===== config.mk =====
export PLATFORM = ihp-sg13g2
export DESIGN_NAME = clock_display_mux
export DESIGN_NICKNAME = d
export VERILOG_FILES = /design/src/rtl/clock_display_mux.sv
export SDC_FILE = /design/constraint.sdc
export NUM_CORES = 1
export LEC_CHECK = 0
export BUFFER_PORTS_ARGS = -buffer_cell sg13g2_buf_4
export CAP_MARGIN = 0
export CORE_MARGIN = 20
export CORE_UTILIZATION = 55
export DETAILED_ROUTE_END_ITERATION = 8
export GPL_TIMING_DRIVEN = 0
export PLACE_DENSITY = 0.77
export SETUP_SLACK_MARGIN = 0.02
export SYNTH_ARGS = -nofsm -noshare
export SYNTH_HDL_FRONTEND = slang
export SYNTH_SLANG_ARGS = --single-unit

===== constraint.sdc =====
create_clock -name clk -period 1.95 [get_ports clk]
set_clock_uncertainty 0.15 [all_clocks]
set_input_delay 0.2925 -clock clk [delete_from_list [all_inputs] [get_ports clk]]
set_output_delay 0.2925 -clock clk [all_outputs]
set_load 0.05 [all_outputs]

===== src/rtl/clock_display_mux.sv =====
// Six-digit multiplexed HH:MM:SS display driver with per-frame snapshot and anode ghost-blanking.
// Optional COLON_BLINK_EN: dp on digits 2 and 4 follows a phase toggled by one_second_pulse.
module clock_display_mux #(
   parameter int REFRESH_DIV    = 100000,
   parameter int BLANK_CYCLES   = 16,
   parameter int SEG_ACTIVE_LOW = 1,
   parameter int AN_ACTIVE_LOW  = 1
) (
   input  logic       clk,
   input  logic       reset,
   input  logic [5:0] seconds,
   input  logic [5:0] minutes,
   input  logic [4:0] hours,
   input  logic       one_second_pulse,
   output logic [6:0] seg,
   output logic       dp,
   output logic [5:0] an,
   output logic       frame_start
);

   localparam int CW = $clog2(REFRESH_DIV);
   localparam logic [6:0] SEG_OFF = (SEG_ACTIVE_LOW != 0) ? 7'h7F : 7'h00;
   localparam logic       DP_OFF  = (SEG_ACTIVE_LOW != 0);
   localparam logic [5:0] AN_OFF  = (AN_ACTIVE_LOW != 0) ? 6'h3F : 6'h00;

   logic [CW-1:0] cnt_q, cnt_d;
   logic [2:0]    digit_q, digit_d;
   logic [5:0]    sec_q, sec_d, min_q, min_d;
   logic [4:0]    hr_q, hr_d;
   logic [6:0]    seg_q, seg_d;
   logic          dp_q, dp_d;
   logic [5:0]    an_q, an_d;
   logic          frame_start_q, frame_start_d;
   logic          phase_q, phase_d;

   logic          wrap;
   logic [3:0]    code;
   logic [6:0]    glyph;
   logic [5:0]    an_raw;
   logic          dp_lit;

   // Code 15 marks an out-of-range field; both of its digits show a dash.
   function automatic logic [3:0] bcd_digit(input logic [5:0] v, input logic [5:0] lim,
                                            input logic tens);
      if (v > lim) return 4'hF;
      return tens ? 4'(v / 6'd10) : 4'(v % 6'd10);
   endfunction

   function automatic logic [6:0] glyph_al(input logic [3:0] c);
      case (c)
         4'd0:    return 7'b1000000;
         4'd1:    return 7'b1111001;
         4'd2:    return 7'b0100100;
         4'd3:    return 7'b0110000;
         4'd4:    return 7'b0011001;
         4'd5:    return 7'b0010010;
         4'd6:    return 7'b0000010;
         4'd7:    return 7'b1111000;
         4'd8:    return 7'b0000000;
         4'd9:    return 7'b0010000;
         default: return 7'b0111111;
      endcase
   endfunction

   always_comb begin
      wrap    = (cnt_q == CW'(REFRESH_DIV - 1));
      cnt_d   = wrap ? '0 : cnt_q + 1'b1;
      digit_d = digit_q;
      if (wrap) digit_d = (digit_q == 3'd5) ? 3'd0 : digit_q + 3'd1;

      frame_start_d = wrap && (digit_q == 3'd5);
      sec_d = frame_start_d ? seconds : sec_q;
      min_d = frame_start_d ? minutes : min_q;
      hr_d  = frame_start_d ? hours   : hr_q;

      case (digit_q)
         3'd0:    code = bcd_digit(sec_q, 6'd59, 1'b0);
         3'd1:    code = bcd_digit(sec_q, 6'd59, 1'b1);
         3'd2:    code = bcd_digit(min_q, 6'd59, 1'b0);
         3'd3:    code = bcd_digit(min_q, 6'd59, 1'b1);
         3'd4:    code = bcd_digit({1'b0, hr_q}, 6'd23, 1'b0);
         default: code = bcd_digit({1'b0, hr_q}, 6'd23, 1'b1);
      endcase
      glyph = glyph_al(code);
      seg_d = (SEG_ACTIVE_LOW != 0) ? glyph : ~glyph;

      // Anodes stay off for the first BLANK_CYCLES of each slot to hide segment transitions.
      an_raw = (cnt_q >= CW'(BLANK_CYCLES)) ? (6'b000001 << digit_q) : 6'b000000;
      an_d   = (AN_ACTIVE_LOW != 0) ? ~an_raw : an_raw;

`ifdef COLON_BLINK_EN
      phase_d = phase_q ^ one_second_pulse;
      dp_lit  = phase_q && ((digit_q == 3'd2) || (digit_q == 3'd4));
`else
      phase_d = phase_q;
      dp_lit  = 1'b0;
`endif
      dp_d = (SEG_ACTIVE_LOW != 0) ? ~dp_lit : dp_lit;
   end

`ifndef COLON_BLINK_EN
   logic unused_pulse;
   assign unused_pulse = one_second_pulse ^ phase_q;
`endif

   always_ff @(posedge clk) begin
      if (reset) begin
         cnt_q         <= '0;
         digit_q       <= 3'd0;
         sec_q         <= 6'd0;
         min_q         <= 6'd0;
         hr_q          <= 5'd0;
         seg_q         <= SEG_OFF;
         dp_q          <= DP_OFF;
         an_q          <= AN_OFF;
         frame_start_q <= 1'b0;
         phase_q       <= 1'b1;
      end else begin
         cnt_q         <= cnt_d;
         digit_q       <= digit_d;
         sec_q         <= sec_d;
         min_q         <= min_d;
         hr_q          <= hr_d;
         seg_q         <= seg_d;
         dp_q          <= dp_d;
         an_q          <= an_d;
         frame_start_q <= frame_start_d;
         phase_q       <= phase_d;
      end
   end

   assign seg         = seg_q;
   assign dp          = dp_q;
   assign an          = an_q;
   assign frame_start = frame_start_q;

endmodule


# After elaboration in Yosys (flattened, before gate mapping)
# Memories as Yosys holds them, arrays and structs flattened. A register that Yosys moved wholly into a read port is not among the register bits.
# Index checks and enable logic that the tools add are counted.
[word_totals]
regBits = 44
mem_bits_ro = 112
inputBits = 20
out_inout_bits = 15
elab_cells = 53
memories = 1
[op_classes]
addsub = 2
div = 6
order_cmp = 4
n_eq_ne = 6
n_shift = 1
mux = 21
bitwise = 1
n_reduce_logical = 4
[mem_list]
columns = ["memory", "words", "width", "rd", "rd_clocked_by_memory_dff", "write_ports", "line_no", "text"]
rows = [
  ["(no name shown)", 16, 7, 1, 1, 0, "50", "case (c)"],
]
[ops]
columns = ["op", "n"]
rows = [
  ["two-way mux 4 bit", 9],
  ["case mux 4 bit (5 select lines)", 1],
  ["adder 17 x 1 -> 17 bit (second input constant)", 1],
  ["== test 17 bit (second input constant)", 1],
  ["greater-or-equal comparator 17 x 5 -> 1 bit (second input constant)", 1],
  ["divider 6 x 4 -> 6 bit (second input constant)", 2],
  ["greater-than comparator 6 bit (second input constant)", 2],
  ["modulo 6 x 4 -> 6 bit (second input constant)", 2],
  ["two-way mux 1 bit", 9],
  ["divider 5 x 4 -> 6 bit (second input constant)", 1],
  ["== test 3 x 2 -> 1 bit (second input constant)", 2],
  ["== test 3 bit (second input constant)", 2],
  ["modulo 5 x 4 -> 6 bit (second input constant)", 1],
  ["two-way mux 6 bit", 1],
  ["inverter 6 bit", 1],
  ["left shift 1 x 3 -> 6 bit (first input constant)", 1],
  ["greater-than comparator 5 bit (second input constant)", 1],
  ["OR reduction 5 bit", 1],
  ["adder 3 x 1 -> 3 bit (second input constant)", 1],
  ["== test 3 x 1 -> 1 bit (second input constant)", 1],
  ["zero test 3 bit", 1],
  ["two-way mux 3 bit", 1],
  ["OR reduction 2 bit", 1],
  ["logical AND 1 bit", 1],
]

# Logic depth before layout (Yosys ltp)
# Gate-level depths: netlist (run 1).
[depth]
ltp_word = 5
mapped_depth = 10
mapped_depth_nobuf = 8

# Worst setup path before layout (run 1)
# No wires, ideal clock.
[synth_path]
kind = "register to register"
from = "register cnt_q[1]"
to = "register cnt_q[16]"
arrival_ps = 1313
required_ps = 1681
path_slack_ps = 368
stages_incl_launch_ff = 10
n_path_buf = 1
path_cell_list = "dfrbpq_1 > and4_1 > and2_2 > buf_8 > nand4_1 > nor3_2 > and3_2 > nand3_1 > xnor2_1 > nor2_2"
[synth_via]
elab_chain_len = 2
word_cells_on_any_way = 3
cone_classes = "1 x add/sub; 1 x eq/ne; 1 x reduce/logical"
[synth_rtl]
columns = ["element", "line_no", "text"]
rows = [
  ["from (decl)", "26", "logic [CW-1:0] cnt_q, cnt_d;"],
  ["from (signal assigned)", "119", "cnt_q <= cnt_d;"],
  ["branches (longest 2 deep; another with adder 17 x 1 -> 17 bit)", "-", ""],
]
# Several ways; the timed one is not identified.
# A chain may end at the register's enable or synchronous reset.

# Worst setup path in the final report (run 1)
[layout_path]
from = "register digit_q[0]"
to = "register seg_q[6], in the netlist seg[6]"
[layout_via]
elab_chain_len = 2
word_cells_on_any_way = 6
cone_classes = "4 x eq/ne; 1 x mux; 1 x reduce/logical"
[layout_rtl]
columns = ["element", "line_no", "text"]
rows = [
  ["from (decl)", "27", "logic [2:0] digit_q, digit_d;"],
  ["from (signal assigned)", "120", "digit_q <= digit_d;"],
  ["== test 3 bit, or another cell as far along", "76", "case (digit_q)"],
  ["case mux 4 bit (5 select lines) (*)", "76", ""],
  ["to (decl)", "30", "logic [6:0] seg_q, seg_d;"],
]
# Every way passes the cells marked *; elsewhere a longest branch is shown, timed or not.

==> results.tsv, run 1 <==
metric	value	unit
fin_crit	1.82	ns
routedWlPerCell	20.9	um
combPwrFrac	0.040	
ir_worst_vdd	3160	uV
power_density	269	mW/mm^2
synth.top_cell.area_share	0.432	
grt_usage	0.0753	
die_h	143	um
cts_tree	done	
n_tap_cell	0	
tightest_slew	0.313	ns
dr.first_iter.drc_count	198	
htreeDepth	3	
viasPerCell	5.77	
pwr-share-clk	0.221	
path_cells	buf_2 > buf_1 > nor2b_2 > nand2_1 > a21oi_1 > nor2_1 > nand4_1 > buf_1 > buf_1 > or2_1 > a21oi_1 > or2_1	
total_power	1.89	mW
numPortBuffers	32	
placed_cell_area	0.00680	sq mm
cts.sinks	51	
clk_pin_slew	0.06	ns
slowest_stage	dfrbpq_1	
critPathMaxFanout	8	
layout.area.seq	0.00251	sq mm
rsz0062_at_grt	yes	
crit_top_cell	buf_1	
maxSlewViolCount	0	
hold_viol	0	
switching_share	0.153	
synth-seq-cells	51	
maxCapViolCount	0	
setup_violations	0	
n_fill_cell	493	
period_share	0.936	
worstPathArrival	1.80	ns
hold_buffers	0	
internal-power	1.61	mW
remaining_drc_errors	0	
syn_inst	395	
io_pins	35	
drt_pass1_iterations	4	
multi_input_area	0.00295	sq mm
slew_headroom	0.875	
yosysTopAreaCell	dfrbpq_1	
gp_congestion	0.488	
seq_area_frac_synth	0.432	
postLayoutCoreUtil	0.702	
p_leak	223	nW
start_kind	flip-flop	
synth_ff_type	dfrbpq_1	
wirelength	10.9	mm
start_util	0.576	
yosys_warnings	1	
crit_type	flip-flop to flip-flop	
tritoncts.num_buffers	9	
setup.worst_path.end_class	flip-flop	
antenna_cells	0	
avgSynthCellArea	14.7	sq um
fin_nets	536	
p_sw	0.289	mW
r2r_slack	0.13	ns
grt_pass1_vias	2942	
synth_comb_area_leader	simple AND/OR/NAND/NOR gates	
grt_max_degree	9	
num_rows	26	
synth_cell_types	37	
final_antenna_net_count	0	
fmax	0.548	GHz
min_path_type	input port to flip-flop	
grt.overflow.total	0	
antenna_found_initial	0	
cp.buffers_inverters	4	
grt_pass1_wl	17.4	mm
die_area	0.0203	sq mm
worstPathRequired	1.92	ns
synth-compound-area-share	0.141	
core	0.0100	sq mm
synthXorXnorAreaFrac	0.0527	
fanout_violations	0	
p_seq_frac	0.739	
path_delay_family	simple AND/OR/NAND/NOR gates	
num_vias	2997	
muxShareOfSynthArea	0.00313	
status	complete, no violations	
drive_above_1_share	0.183	
design_area	0.00705	sq mm
max_stage_delay	0.21	ns
netlist_area	0.00579	sq mm
clockBufferDepth	2	
clock-root-buffer	buf_4	
yosys-top-cells-area	dfrbpq_1 43%, nand2_1 5.3%, nor2_1 5.1%	
clock_latency	0.25	ns
die_w	143	um
post-dp-hpwl	8.35	mm
setup_tns	0	ns
synth-simple-area-share	0.309	
layout-area-overhead-vs-synth	21.8	%
## power by group through the flow
stage / sequential, mW / combinational [mW] / clock (mW)
3_5_place_dp: 1.42 / 0.0740 / 0
4_1_cts: 1.40 / 0.0745 / 0.432
6_report: 1.40 / 0.0753 / 0.419
3_3_place_gp: 1.42 / 0.0713 / 0
2_1_floorplan: 1.43 / 0.0273 / 0
5_1_grt: 1.40 / 0.0823 / 0.466
## final cells by class
type / count / share of cell area
Timing Repair Buffer: 59 / 0.0998
Clock inverter: 5 / 0.00386
Inverter: 16 / 0.0123
Buffer: 30 / 0.0383
Clock buffer: 9 / 0.0185
Multi-Input combinational cell: 297 / 0.418
Sequential cell: 51 / 0.355
Tie cell: 52 / 0.0535
## state kept, by name, indices dropped and copies added (netlist names)
name and cells:
digit_q 3, seg 7, cnt_q 17, an 6, frame_start 1, hr_q 5, min_q 6, sec_q 6
## kinds of logic after synthesis
logic type | Yosys count
simple gates | 199
compound gates | 76
flops | 51
buf+inv | 46
xor+xnor | 21
mux | 1
other cells | 1
## layer usage
metal,track usage,routed length [um],up-vias
Metal1,-,-,1572
Metal2,0.191,5630,1329
Metal3,0.118,4720,88
Metal4,0.000700,442,8
Metal5,0,55,-
## stage by stage
| step | cells | setup WS (ns) | hold WS (ns) |
|---|---|---|---|
| 6_report | 519 | 0.125 | 0.0535 |
| 3_3_place_gp | 478 | 0.100 | 0.139 |
| 2_1_floorplan | 446 | 0.368 | 0.124 |
| 5_1_grt | 519 | 0.00978 | 0.0353 |
| 3_5_place_dp | 502 | -0.133 | 0.146 |
| 4_1_cts | 517 | 0.0209 | 0.0454 |
## tightest hold or removal path: stages
cell and delay, ns:
buf_4 0.06, nand2_2 0.03, a21oi_2 0.04
## synthesized netlist by cell type, types with 8 or more instances
cell	number
nand2_2	9
and2_1	8
inv_1	16
xnor2_1	10
nor2b_1	18
a21oi_2	9
buf_1	21
dfrbpq_1	51
nor3_1	14
a22oi_1	11
nand4_1	9
o21ai_1	21
nand2_1	42
nor2_1	41
xor2_1	11
nand3_1	14
nand2b_1	13
a21oi_1	22
## path summary, 6_finish.rpt
check | from | endpoint | cells after the start
setup / recovery | digit_q[0]$_SDFFE_PP0P_ | seg[6]$_SDFF_PP1_ | 12
hold / removal | hours[3] | hr_q[3]$_SDFFE_PP0P_ | 3
setup reg to reg | digit_q[0]$_SDFFE_PP0P_ | seg[6]$_SDFF_PP1_ | 12
hold reg to reg | min_q[0]$_SDFFE_PP0P_ | min_q[0]$_SDFFE_PP0P_ | 2
## timing repair
item	4_1_cts	5_1_grt
resized for setup	1	24
hold endpoints to repair	0	0
pin swaps	1	6
setup buffers	1	2
setup endpoints to repair	10	24
## cells in the final DEF (no fill, tap or decap), types with 7 or more instances in the layout
cell,n
tiehi,52
dfrbpq_1,47
buf_4,46
nand2_1,42
nor2_1,41
buf_1,35
inv_1,21
o21ai_1,21
a21oi_1,21
nor2b_1,16
buf_2,15
nor3_1,14
nand3_1,14
nand2b_1,13
a22oi_1,11
xor2_1,11
a21oi_2,10
xnor2_1,10
nand4_1,9
nand2_2,9
and2_1,8
or2_1,7
a221oi_1,7
Power figures use the tool's default switching activity.
==> inputs of run 2 (changes only) <==
--- a/config.mk
+++ b/config.mk
@@ -8,10 +8,10 @@
 export BUFFER_PORTS_ARGS = -buffer_cell sg13g2_buf_4
 export CAP_MARGIN = 0
 export CORE_MARGIN = 20
-export CORE_UTILIZATION = 55
+export CORE_UTILIZATION = 45
+export CTS_BUF_LIST = sg13g2_buf_8
 export DETAILED_ROUTE_END_ITERATION = 8
 export GPL_TIMING_DRIVEN = 0
-export PLACE_DENSITY = 0.77
 export SETUP_SLACK_MARGIN = 0.02
 export SYNTH_ARGS = -nofsm -noshare
 export SYNTH_HDL_FRONTEND = slang
==> constraint.sdc (replaced) <==
create_clock -name clk -period 2.28 [get_ports clk]
set_clock_uncertainty 0.15 [all_clocks]
set_input_delay 0.342 -clock clk [delete_from_list [all_inputs] [get_ports clk]]
set_output_delay 0.342 -clock clk [all_outputs]
set_load 0.05 [all_outputs]
==> run 2 against run 1 <==
Setup slack improved by 0.10 ns. Critical path depth fell by 2. Final cell count fell by 0.58%. Sequential power fell by 14%. Global-route usage fell by 1.1 points. Clock power rose by 25%. Combinational power fell by 16%. Non-clock buffer count fell by 3. Critical endpoint is now sec_q[5]$_SDFFE_PP0P_. Highest routed layer is now Metal4.
==> results.tsv, run 2 (same netlist as run 1, synthesis figures left out) <==
metric	value	unit
core	0.0124	sq mm
combPwrFrac	0.035	
drive_above_1_share	0.145	
die_area	0.0235	sq mm
postLayoutCoreUtil	0.569	
p_seq_frac	0.672	
grt_max_degree	9	
setup.worst_path.end_class	flip-flop	
final_antenna_net_count	0	
cts.sinks	51	
postCtsSetupRepairBufs	0	
fmax	0.487	GHz
htreeDepth	3	
p_sw	0.266	mW
r2r_slack	0.22	ns
post-place-ws	0.144	ns
routedWlPerCell	20.6	um
regMostFlops	cnt_q	
period_share	0.901	
min_path_type	flip-flop to flip-flop	
wirelength	10.6	mm
start_kind	flip-flop	
io_pins	35	
post-dp-hpwl	8.59	mm
remaining_drc_errors	0	
tritoncts.num_buffers	9	
power_density	254	mW/mm^2
clockBufferDepth	2	
multi_input_area	0.00293	sq mm
layout.area.seq	0.00250	sq mm
setup_violations	0	
wl_metal2	6.16	mm
clk_pin_slew	0.03	ns
antenna_cells	0	
reg2reg_depth	10	
tightest_slew	0.358	ns
num_rows	29	
die_h	153	um
antenna_found_initial	0	
die_w	153	um
slew_headroom	0.857	
dr.first_iter.drc_count	205	
crit_type	flip-flop to flip-flop	
switching_share	0.148	
p_leak	365	nW
fin_nets	533	
worstPathArrival	1.95	ns
gp_congestion	0.468	
largest_reg_flops	17	
maxCapViolCount	0	
numPortBuffers	32	
pwr-share-clk	0.293	
grt_pass1_wl	17.6	mm
setup_tns	0	ns
rsz0062_at_grt	no	
hold_buffers	0	
fanout_violations	0	
grt.overflow.total	0	
internal-power	1.52	mW
worstPathRequired	2.18	ns
maxSlewViolCount	0	
status	complete, no violations	
cts_resized	0	
layout-area-overhead-vs-synth	21.6	%
grt_pass1_vias	2892	
worstHoldPathCells	2	
hold_slack	0.158	ns
wl_metal3	4.08	mm
drt_pass1_iterations	4	
n_tap_cell	0	
n_fill_cell	695	
final_common_cell	tiehi	
final_cell_mix	52 x tiehi, 51 x dfrbpq_1, 44 x buf_1	
metal4WireLength	406	um
start_util	0.468	
setup_ws	0.225	ns
ir_worst_vdd	5510	uV
cts_tree	done	
clock_latency	0.17	ns
fin_crit	2.06	ns
clock-root-buffer	buf_8	
grt_usage	0.0645	
critPathMaxFanout	8	
num_vias	2848	
viasPerCell	5.52	
hold_viol	0	
[run 2: changes by cell type in the layout (fill, tap and decap cells not counted), moves of 2 or more]
cell | before | now
nor2b_1 | 16 | 18
buf_1 | 35 | 44
dfrbpq_1 | 47 | 51
dfrbpq_2 | 4 | 0
nor2b_2 | 2 | 0
buf_8 | 2 | 11
buf_4 | 46 | 33
buf_2 | 15 | 7
[run 2: per-stage QoR]
stage | instance area, sq um | power (mW) | instances
floorplan | 6160 | 1.25 | 446
global placement | 6620 | 1.27 | 478
detailed placement | 6800 | 1.28 | 502
CTS | 7040 | 1.81 | 516
global route | 7040 | 1.85 | 516
finish | 7040 | 1.79 | 516
[run 2: cell type report]
type                       count  share of cell area
buffer                        30              0.0381
clock buffer                   9              0.0302
clock inverter                 5             0.00387
inverter                      16              0.0124
multi-input combinational    297               0.416
sequential                    51               0.355
tie                           52              0.0536
timing repair buffer          56              0.0910
[run 2: power by group through the flow]
stage	combinational, mW	sequential [mW]	clock (mW)
after floorplan	0.0233	1.22	0
after global placement	0.0607	1.21	0
after detailed placement	0.0628	1.21	0
after CTS	0.0629	1.20	0.545
after global routing	0.0701	1.20	0.579
final	0.0631	1.20	0.523
[run 2: final timing paths]
| path | start | to |
|---|---|---|
| max | cnt_q[0]$_SDFF_PP0_ | sec_q[5]$_SDFFE_PP0P_ |
| min reg2reg | sec_q[0]$_SDFFE_PP0P_ | sec_q[0]$_SDFFE_PP0P_ |
| max reg2reg | cnt_q[0]$_SDFF_PP0_ | sec_q[5]$_SDFFE_PP0P_ |
| min | sec_q[0]$_SDFFE_PP0P_ | sec_q[0]$_SDFFE_PP0P_ |
[run 2: per-layer routing]
layer	track usage	part of all wire
Metal2	0.179	0.58
Metal5	0	0
Metal4	0.00117	0.038
Metal3	0.0889	0.38
[run 2: critical path, cell delays in order (launching register included)]
cell and delay, ns:
dfrbpq_1 0.23, and4_1 0.18, and2_2 0.12, buf_8 0.08, nand4_1 0.26, nor3_2 0.22
buf_2 0.20, buf_8 0.11, buf_1 0.21, nand2_2 0.10, a21oi_2 0.07
==> inputs of run 3 (changes only) <==
--- a/config.mk
+++ b/config.mk
@@ -12,6 +12,7 @@
 export CTS_BUF_LIST = sg13g2_buf_8
 export DETAILED_ROUTE_END_ITERATION = 8
 export GPL_TIMING_DRIVEN = 0
+export RECOVER_POWER = 50
 export SETUP_SLACK_MARGIN = 0.02
 export SYNTH_ARGS = -nofsm -noshare
 export SYNTH_HDL_FRONTEND = slang
==> run 3 against run 2 <==
Sequential share of layout area rose by 0.61 points. Cell area decreased by 1.7%. Setup slack gained 0.0077 ns. Global-route usage unchanged. Critical path depth unchanged. Via count shrank 0.25%.
==> results.tsv, run 3 (same netlist as run 1, synthesis figures left out) <==
metric	value	unit
dr.first_iter.drc_count	203	
min_from	sec_q[0]$_SDFFE_PP0P_	
p_seq_frac	0.674	
hold_viol	0	
placed_cells_incl_taps	502	
maxSlewViolCount	0	
grt_usage	0.0645	
tightest_slew	0.349	ns
period_share	0.898	
rsz0062_at_grt	no	
path_cells	and4_1 > and2_2 > buf_8 > nand4_1 > nor3_2 > buf_2 > buf_8 > buf_1 > nand2_2 > a21oi_2	
viasPerCell	5.51	
clock-root-buffer	buf_8	
regMostFlops	cnt_q	
path_delay_family	simple AND/OR/NAND/NOR gates	
internal-power	1.52	mW
multi_input_area	0.00293	sq mm
p_leak	369	nW
fmax	0.488	GHz
final_cell_mix	62 x buf_1, 52 x tiehi, 51 x dfrbpq_1	
fanout_violations	0	
routedWlPerCell	20.6	um
core	0.0124	sq mm
setup_tns	0	ns
remaining_drc_errors	0	
num_rows	29	
hold_slack	0.158	ns
combPwrFrac	0.033	
die_w	153	um
final_common_cell	buf_1	
cts_tree	done	
io_pins	35	
wirelength	10.6	mm
reg2reg_from	cnt_q[0]$_SDFF_PP0_	
antenna_found_initial	0	
grt.overflow.total	0	
n_tap_cell	0	
start_util	0.468	
clockBufferDepth	2	
placed_cell_area	0.00680	sq mm
die_h	153	um
setup_violations	0	
slowest_stage	nand4_1	
post-dp-hpwl	8.59	mm
switching_share	0.149	
pwr-share-clk	0.293	
design_area	0.00692	sq mm
htreeDepth	3	
grt_max_degree	9	
tritoncts.num_buffers	9	
max_stage_delay	0.26	ns
layout.area.seq	0.00250	sq mm
cp.buffers_inverters	4	
p_sw	0.265	mW
largest_reg_flops	17	
die_area	0.0235	sq mm
clock_latency	0.17	ns
total_power	1.78	mW
antenna_cells	0	
gp_congestion	0.468	
fin_nets	533	
final_antenna_net_count	0	
maxCapViolCount	0	
n_fill_cell	710	
worstPathArrival	1.94	ns
grt_pass1_vias	2892	
crit_type	flip-flop to flip-flop	
instances_no_fill	516	
start_kind	flip-flop	
worstPathRequired	2.18	ns
slew_headroom	0.861	
status	complete, no violations	
setup.worst_path.end_class	flip-flop	
power_density	258	mW/mm^2
drt_pass1_iterations	4	
hold_buffers	0	
cts.sinks	51	
grt_pass1_wl	17.6	mm
clk_pin_slew	0.03	ns
startpoint	cnt_q[0]$_SDFF_PP0_	
num_vias	2841	
fin_crit	2.05	ns
numPortBuffers	32	
crit_top_cell	buf_8	
layout-area-overhead-vs-synth	19.5	%
critPathMaxFanout	8	
drive_above_1_share	0.110	
min_path_type	flip-flop to flip-flop	
ir_worst_vdd	5480	uV
## run 3: cell types whose count changed in the layout (fill, tap and decap cells not counted)
cell,delta
buf_1,+18
buf_2,-2
buf_4,-16
## run 3: cell type report
| cell class | count | share of cell area |
|---|---|---|
| Sequential cell | 51 | 0.361 |
| Buffer | 30 | 0.0372 |
| Clock buffer | 9 | 0.0307 |
| Tie cell | 52 | 0.0545 |
| Multi-Input combinational cell | 297 | 0.423 |
| Clock inverter | 5 | 0.00393 |
| Timing Repair Buffer | 56 | 0.0768 |
| Inverter | 16 | 0.0126 |
## run 3: per-layer routing
metal | share of wire | global-route usage | wire [um] | vias to the layer above
Metal1 | - | - | - | 1574
Metal2 | 0.58 | 0.179 | 6130 | 1197
Metal3 | 0.39 | 0.0889 | 4100 | 70
Metal4 | 0.038 | 0.00117 | 407 | 0
Metal5 | 0 | 0 | 0 | -
## run 3: per-stage QoR
stage	utilization	setup slack (ns)
floorplan	-	0.698
global placement	0.536	0.436
detailed placement	0.550	0.144
CTS	0.569	0.123
global route	0.560	0.0933
finish	0.560	0.233
## run 3: tightest hold or removal path, delay by kind of cell (launching register included)
family / cells / cell delay [ns]
DFF: 1 / 0.18
and+or+nand+nor: 1 / 0.04
AOI/OAI and AO/OA: 1 / 0.05
## run 3: final timing paths
check | endpoint | cells after the start | slack (ns)
setup / recovery | sec_q[5]$_SDFFE_PP0P_ | 10 | 0.23
hold / removal | sec_q[0]$_SDFFE_PP0P_ | 2 | 0.16
setup reg to reg | sec_q[5]$_SDFFE_PP0P_ | 10 | 0.23
hold reg to reg | sec_q[0]$_SDFFE_PP0P_ | 2 | 0.16
## run 3: power groups by stage
stage | Sequential, mW | Combinational [mW] | Clock (mW)
3_3_place_gp | 1.21 | 0.0607 | 0
2_1_floorplan | 1.22 | 0.0233 | 0
4_1_cts | 1.20 | 0.0629 | 0.545
3_5_place_dp | 1.21 | 0.0628 | 0
5_1_grt | 1.20 | 0.0653 | 0.579
6_report | 1.20 | 0.0584 | 0.523
## run 3: repair_timing
item,CTS,global route
setup buffers,0,0
resized for setup,0,1
endpoints found under the setup margin,0,7
